--- src/rtl/hazard_unit_pkg.sv ---
// Shared definitions for the TSC CPU hazard unit: stage codes, forwarding-select
// encoding, the shadow-scoreboard entry and the comparator helpers.
package hazard_unit_pkg;

  localparam int unsigned SB_ADDR_W  = 2;
  localparam int unsigned SB_STAGE_W = 2;

  typedef enum logic [SB_STAGE_W-1:0] {
    STAGE_ID  = 2'd0,
    STAGE_EX  = 2'd1,
    STAGE_MEM = 2'd2,
    STAGE_WB  = 2'd3
  } stage_e;

  typedef enum logic [1:0] {
    FWD_NONE = 2'd0,
    FWD_EX   = 2'd1,
    FWD_MEM  = 2'd2,
    FWD_WB   = 2'd3
  } fwd_sel_e;

  typedef struct packed {
    logic                  valid;
    logic [SB_ADDR_W-1:0]  dest;
    logic [SB_STAGE_W-1:0] ready;
  } sb_entry_t;

  // Result not yet forwardable when the consumer needs it: pos + use_stage <= ready, 3-bit, no wrap.
  function automatic logic sb_hazard(input logic [SB_STAGE_W-1:0] pos,
                                     input logic [SB_STAGE_W-1:0] use_stage,
                                     input logic [SB_STAGE_W-1:0] ready);
    return ({1'b0, pos} + {1'b0, use_stage}) <= {1'b0, ready};
  endfunction

  // match[0]=EX, [1]=MEM, [2]=WB; youngest writer wins.
  function automatic fwd_sel_e fwd_encode(input logic [2:0] match);
    if (match[0]) return FWD_EX;
    if (match[1]) return FWD_MEM;
    if (match[2]) return FWD_WB;
    return FWD_NONE;
  endfunction

endpackage

--- src/rtl/hazard_sb_entry.sv ---
// One shadow-scoreboard slot: load/stall/flush register plus the per-source
// match and data-hazard comparators for its fixed pipeline position POS.
module hazard_sb_entry
  import hazard_unit_pkg::*;
#(
  parameter stage_e POS = STAGE_EX
)(
  input  logic                  clk,
  input  logic                  reset,
  input  logic                  stall,
  input  logic                  flush,
  input  sb_entry_t             d,
  output sb_entry_t             q,
  input  logic                  rs_use,
  input  logic [SB_ADDR_W-1:0]  rs_addr,
  input  logic [SB_STAGE_W-1:0] rs_use_stage,
  input  logic                  rt_use,
  input  logic [SB_ADDR_W-1:0]  rt_addr,
  input  logic [SB_STAGE_W-1:0] rt_use_stage,
  output logic                  rs_match,
  output logic                  rs_hazard,
  output logic                  rt_match,
  output logic                  rt_hazard
);

  // Flush outranks stall, so a flushed slot empties even while the stage is held.
  always_ff @(posedge clk) begin
    if (reset) begin
      q <= '0;
    end else if (flush) begin
      q.valid <= 1'b0;
    end else if (!stall) begin
      q <= d;
    end
  end

  always_comb begin
    rs_match  = rs_use & q.valid & (q.dest == rs_addr);
    rt_match  = rt_use & q.valid & (q.dest == rt_addr);
    rs_hazard = rs_match & sb_hazard(POS, rs_use_stage, q.ready);
    rt_hazard = rt_match & sb_hazard(POS, rt_use_stage, q.ready);
  end

endmodule

--- src/rtl/hazard_unit.sv ---
// TSC CPU pipeline hazard detector with a three-entry shadow scoreboard (EX/MEM/WB).
// Define HAZARD_FWD_SEL_EN to add the ID_rs_fwd_sel / ID_rt_fwd_sel outputs.
module hazard_unit
  import hazard_unit_pkg::*;
#(
  parameter int unsigned REG_ADDR_W = 2,
  parameter int unsigned STAGE_W    = 2
)(
  input  logic                  clk,
  input  logic                  reset,
  input  logic [REG_ADDR_W-1:0] ID_rs_addr,
  input  logic [REG_ADDR_W-1:0] ID_rt_addr,
  input  logic                  rs_use,
  input  logic                  rt_use,
  input  logic [STAGE_W-1:0]    rs_use_stage,
  input  logic [STAGE_W-1:0]    rt_use_stage,
  input  logic [REG_ADDR_W-1:0] ID_dest_addr,
  input  logic                  RegWrite,
  input  logic [STAGE_W-1:0]    write_valid_stage,
  input  logic                  ID_nop,
  input  logic                  ID_jump_taken,
  input  logic                  IF_mem_req,
  input  logic                  MEM_mem_req,
  input  logic                  IF_bus_grant,
  input  logic                  MEM_bus_grant,
  input  logic                  IFID_stall,
  input  logic                  IDEX_stall,
  input  logic                  EXMEM_stall,
  input  logic                  MEMWB_stall,
  input  logic                  IDEX_flush,
  input  logic                  EXMEM_flush,
  input  logic                  MEMWB_flush,
  output logic                  IF_hazard_detected,
  output logic                  ID_hazard_detected,
  output logic                  EX_hazard_detected,
  output logic                  MEM_hazard_detected,
  output logic                  WB_hazard_detected
`ifdef HAZARD_FWD_SEL_EN
  ,
  output logic [1:0]            ID_rs_fwd_sel,
  output logic [1:0]            ID_rt_fwd_sel
`endif
);

  sb_entry_t  sb_d_ex, sb_ex, sb_mem, sb_wb;
  logic [2:0] rs_match, rs_haz, rt_match, rt_haz;

  // A stalled ID instruction enters EX as a bubble, so no duplicate writers appear.
  assign sb_d_ex = '{valid: RegWrite & ~ID_nop & ~ID_hazard_detected,
                     dest:  ID_dest_addr,
                     ready: write_valid_stage};

  hazard_sb_entry #(.POS(STAGE_EX)) u_sb_ex (
    .clk(clk), .reset(reset), .stall(IDEX_stall), .flush(IDEX_flush),
    .d(sb_d_ex), .q(sb_ex),
    .rs_use(rs_use), .rs_addr(ID_rs_addr), .rs_use_stage(rs_use_stage),
    .rt_use(rt_use), .rt_addr(ID_rt_addr), .rt_use_stage(rt_use_stage),
    .rs_match(rs_match[0]), .rs_hazard(rs_haz[0]),
    .rt_match(rt_match[0]), .rt_hazard(rt_haz[0])
  );

  hazard_sb_entry #(.POS(STAGE_MEM)) u_sb_mem (
    .clk(clk), .reset(reset), .stall(EXMEM_stall), .flush(EXMEM_flush),
    .d(sb_ex), .q(sb_mem),
    .rs_use(rs_use), .rs_addr(ID_rs_addr), .rs_use_stage(rs_use_stage),
    .rt_use(rt_use), .rt_addr(ID_rt_addr), .rt_use_stage(rt_use_stage),
    .rs_match(rs_match[1]), .rs_hazard(rs_haz[1]),
    .rt_match(rt_match[1]), .rt_hazard(rt_haz[1])
  );

  hazard_sb_entry #(.POS(STAGE_WB)) u_sb_wb (
    .clk(clk), .reset(reset), .stall(MEMWB_stall), .flush(MEMWB_flush),
    .d(sb_mem), .q(sb_wb),
    .rs_use(rs_use), .rs_addr(ID_rs_addr), .rs_use_stage(rs_use_stage),
    .rt_use(rt_use), .rt_addr(ID_rt_addr), .rt_use_stage(rt_use_stage),
    .rs_match(rs_match[2]), .rs_hazard(rs_haz[2]),
    .rt_match(rt_match[2]), .rt_hazard(rt_haz[2])
  );

  assign ID_hazard_detected  = (|rs_haz) | (|rt_haz);
  assign IF_hazard_detected  = ID_jump_taken | (IF_mem_req & ~IF_bus_grant);
  assign MEM_hazard_detected = MEM_mem_req & ~MEM_bus_grant;
  assign EX_hazard_detected  = 1'b0;
  assign WB_hazard_detected  = 1'b0;

  // The WB slot retires next; nothing downstream consumes its contents.
  logic unused_wb;
  assign unused_wb = ^{sb_wb, IFID_stall};

`ifdef HAZARD_FWD_SEL_EN
  assign ID_rs_fwd_sel = fwd_encode(rs_match);
  assign ID_rt_fwd_sel = fwd_encode(rt_match);
`else
  logic unused_match;
  assign unused_match = ^{rs_match, rt_match};
`endif

endmodule

--- config.mk ---
export PLATFORM = asap7
export DESIGN_NAME = hazard_unit
export DESIGN_NICKNAME = d
export VERILOG_FILES = /design/src/rtl/hazard_unit_pkg.sv /design/src/rtl/hazard_sb_entry.sv /design/src/rtl/hazard_unit.sv
export SDC_FILE = /design/constraint.sdc
export NUM_CORES = 1
export LEC_CHECK = 0
export ABC_CLOCK_PERIOD_IN_PS = 220
export BUFFER_PORTS_ARGS = -buffer_cell BUFx4_ASAP7_75t_R
export CORE_MARGIN = 2.5
export CORE_UTILIZATION = 50
export CORNER = BC
export DETAILED_ROUTE_END_ITERATION = 8
export MAX_ROUTING_LAYER = M5
export PLACE_DENSITY = 0.79
export SYNTH_ARGS = -nofsm -noshare
export SYNTH_HDL_FRONTEND = slang
export SYNTH_SLANG_ARGS = --single-unit
--- constraint.sdc ---
# times in ps, capacitances in fF
create_clock -name clk -period 220 [get_ports clk]
set_clock_uncertainty 10 [all_clocks]
set_input_delay 44 -clock clk [delete_from_list [all_inputs] [get_ports clk]]
set_output_delay 44 -clock clk [all_outputs]
set_load 1 [all_outputs]
==> impl_metrics.toml <==
[status]
status = "finished with violations"
violations = "negative setup slack"

[route]
wl_per_cell_um = 1.77
firstDrtPassIters = 2
top_layer_used = "M5"
dr_wl_m3_um = 149
via_count = 1061
postRouteWirelength_um = 327
drc_errors = 0
drt-vias-per-instance = 5.74
drtIter0Drc = 50
wl_m4_um = 32
drtAntennaViolNets = 0
wl_m2_um = 120

[floorplan]
core_area_um2 = 24.9
initial_utilization_pct = 53.7
chipWidth_um = 10.2
ios = 35
die_area_um2 = 104
row_count = 18
die_y_um = 10.2

[global_routing]
grt_pass1_vias = 1093
grt_overflow_total = 0
grt_max_degree = 13
grt_pass1_wl_um = 506
grt_usage_pct = 5.10

[placed_design]
portBuffers = 31
place.gp.congestion = 0.503
placedInstanceArea_um2 = 18.2
dp_hpwl_um = 288

[sta]
rsz0062_at_grt = "true"
fmax_ghz = 4.04
hold_viol = 0
timing.final.max_slew_violations = 0
fin_crit_sh_pct = 112
setup_tns_ps = -27.3
finalWorstSetupSlack_ps = -27.3
tightest_slew_ps = 53.0
period_needed_ps = 247
slew_headroom_pct = 83.4
setup_viol = 1

[cts]
cts_sinks = 15
cts_root_buffer = "BUFx2"
clk_latency_ps = 31
cts.hold.buffers_added = 0
cts_setup_buffers = 0
cts.reportedPaths.clkPinSlew_ps = 19
cts_made_buffers = 3
cts_tree = "done"
clk_path_buf_depth = 2
h-tree-depth = 1

[synthesis]
ys_types = 23
ys_seq_area_share_pct = 32.6
synth_xor_area_share_pct = 14.5
synth-seq-cells = 15
synth_comb_area_leader = "simple AND/OR/NAND/NOR gates"
synth-simple-area-share_pct = 27.2
synth_area_um2 = 13.4
ys_warn_count = 1
synth_compound_area_share_pct = 16.6
yosys.area_share.adder_pct = 0.979
synth_flop_cell = "DFFHQNx1"
avgSynthCellArea_um2 = 0.124
ys_async_sr_fraction_pct = 0
syn_inst = 108

[final_layout]
final_area_um2 = 18.5
area_delta_synth_final_pct = 37.9
finalNetCount = 180
fin_util_pct = 74.1
n_antenna_cell = 0
drive_gt1_share_pct = 49.7

[power]
vdd_drop_max_mv = 6.08
p_leak_nw = 12.1
cellPowerDensity_mw_per_mm2 = 13100

[critical_path]
start_kind = "register"
critPathKind = "register to output port"
critPathCaptureType = "output port"
r2r_cells = 5
cp.required_ps = 166
crit_arrival_ps = 193
cp_max_fo = 3

[min_path]
hold_depth = 2
min_path_type = "input port to register"

[flow_run]
max-cap-violations = 0
-- timing repair --
| action | 4_1_cts | 5_1_grt |
|---|---|---|
| gates resized for setup | 2 | 0 |
| endpoints found under the setup margin | 1 | 1 |
| pin swaps | 1 | 0 |
-- worst max-delay path: stages (launching register included) --
cell and delay, ps:
DFFHQNx1 47, XOR2x2 28, AND5x1 28, AO32x1 20, NOR2x1 12, NAND3x1 12, BUFx4f 15
-- final cells by class --
class                           instances  area [um^2]
Clock buffer                            4        0.292
Tie cell                                2       0.0875
Multi-Input combinational cell         71         7.96
Timing Repair Buffer                   40         3.97
Tap cell                               36         1.05
Sequential cell                        15         4.37
Inverter                               17        0.744
Fill cell                             143         6.46
-- per-stage QoR --
| stage | setup WS (ps) | cells | power (W) | hold WS, ps |
|---|---|---|---|---|
| floorplan | 24.9 | 109 | 0.000158 | 39.0 |
| finish | -27.3 | 185 | 0.000242 | 23.8 |
| CTS | -28.2 | 185 | 0.000242 | 23.9 |
| detailed placement | -11.2 | 181 | 0.000189 | 42.3 |
| global placement | -9.28 | 181 | 0.000188 | 42.2 |
| global route | -33.3 | 185 | 0.000249 | 23.5 |
-- power breakdown --
part | switching, W | leakage [nW] | internal, W | total (W)
registers | 0.00000732 | 2.44 | 0.000109 | 0.000117
clock network | 0.0000317 | 0.174 | 0.0000242 | 0.0000560
logic | 0.0000237 | 9.50 | 0.0000453 | 0.0000690
total | 0.0000627 | 12.1 | 0.000179 | 0.000242
-- synthesized netlist by cell type, types with 2 or more instances --
cell,n,share of area [%]
AND5x1,3,2.6
INVx1,17,5.5
AND4x1,2,1.5
AO32x1,2,1.7
OA211x2,14,12
OR2x2,2,1.3
OR3x1,2,1.3
DFFHQNx1,15,33
XNOR2x2,4,4.8
NAND2x1,17,11
XOR2x2,7,8.4
NOR2x1,9,5.9
BUFx2,4,2.2
-- final timing paths --
| check | start | end | slack (ps) |
|---|---|---|---|
| max | u_sb_mem.q[3]$_SDFFE_PP0P_ | ID_hazard_detected | -27 |
| min | IDEX_stall | u_sb_ex.q[4]$_SDFFE_PP0N_ | 24 |
| max reg2reg | u_sb_ex.q[0]$_SDFFE_PP0P_ | u_sb_ex.q[4]$_SDFFE_PP0N_ | 46 |
| min reg2reg | u_sb_wb.q[0]$_SDFFE_PP0P_ | u_sb_wb.q[0]$_SDFFE_PP0P_ | 43 |
-- registers in the layout, indices dropped and copies added, names as in the netlist --
register,count
u_sb_wb.q,5
u_sb_mem.q,5
u_sb_ex.q,5
-- cells in the final DEF (no fill, tap or decap), types with 2 or more instances in the layout --
cell      Yosys  final
BUFx3         0      9
INVx1        17     17
NAND2x1      17     17
OR3x1         2      2
OR2x2         2      2
AND4x1        2      2
BUFx4         0     30
TIELOx1       1      2
XOR2x2        7      7
NOR2x1        9      9
AND5x1        3      3
OA211x2      14     14
BUFx2         4      4
XNOR2x2       4      4
AO32x1        2      2
DFFHQNx1     15     15
-- metal layers --
metal  up-vias  track usage [%]
M6           0                -
M3          54             7.66
M2         548             7.51
M5           0             2.22
M4          19             1.75
M7           -                -
M1         440                -
-- logic make-up after synthesis --
family,count (synthesis)
and+or+nand+nor,39
buffers and inverters,21
DFF,15
AOI/OAI and AO/OA,19
adders and majority gates,1
other,1
xor gates and xnor gates,12
Note: power is estimated with default switching activity, not from simulation.
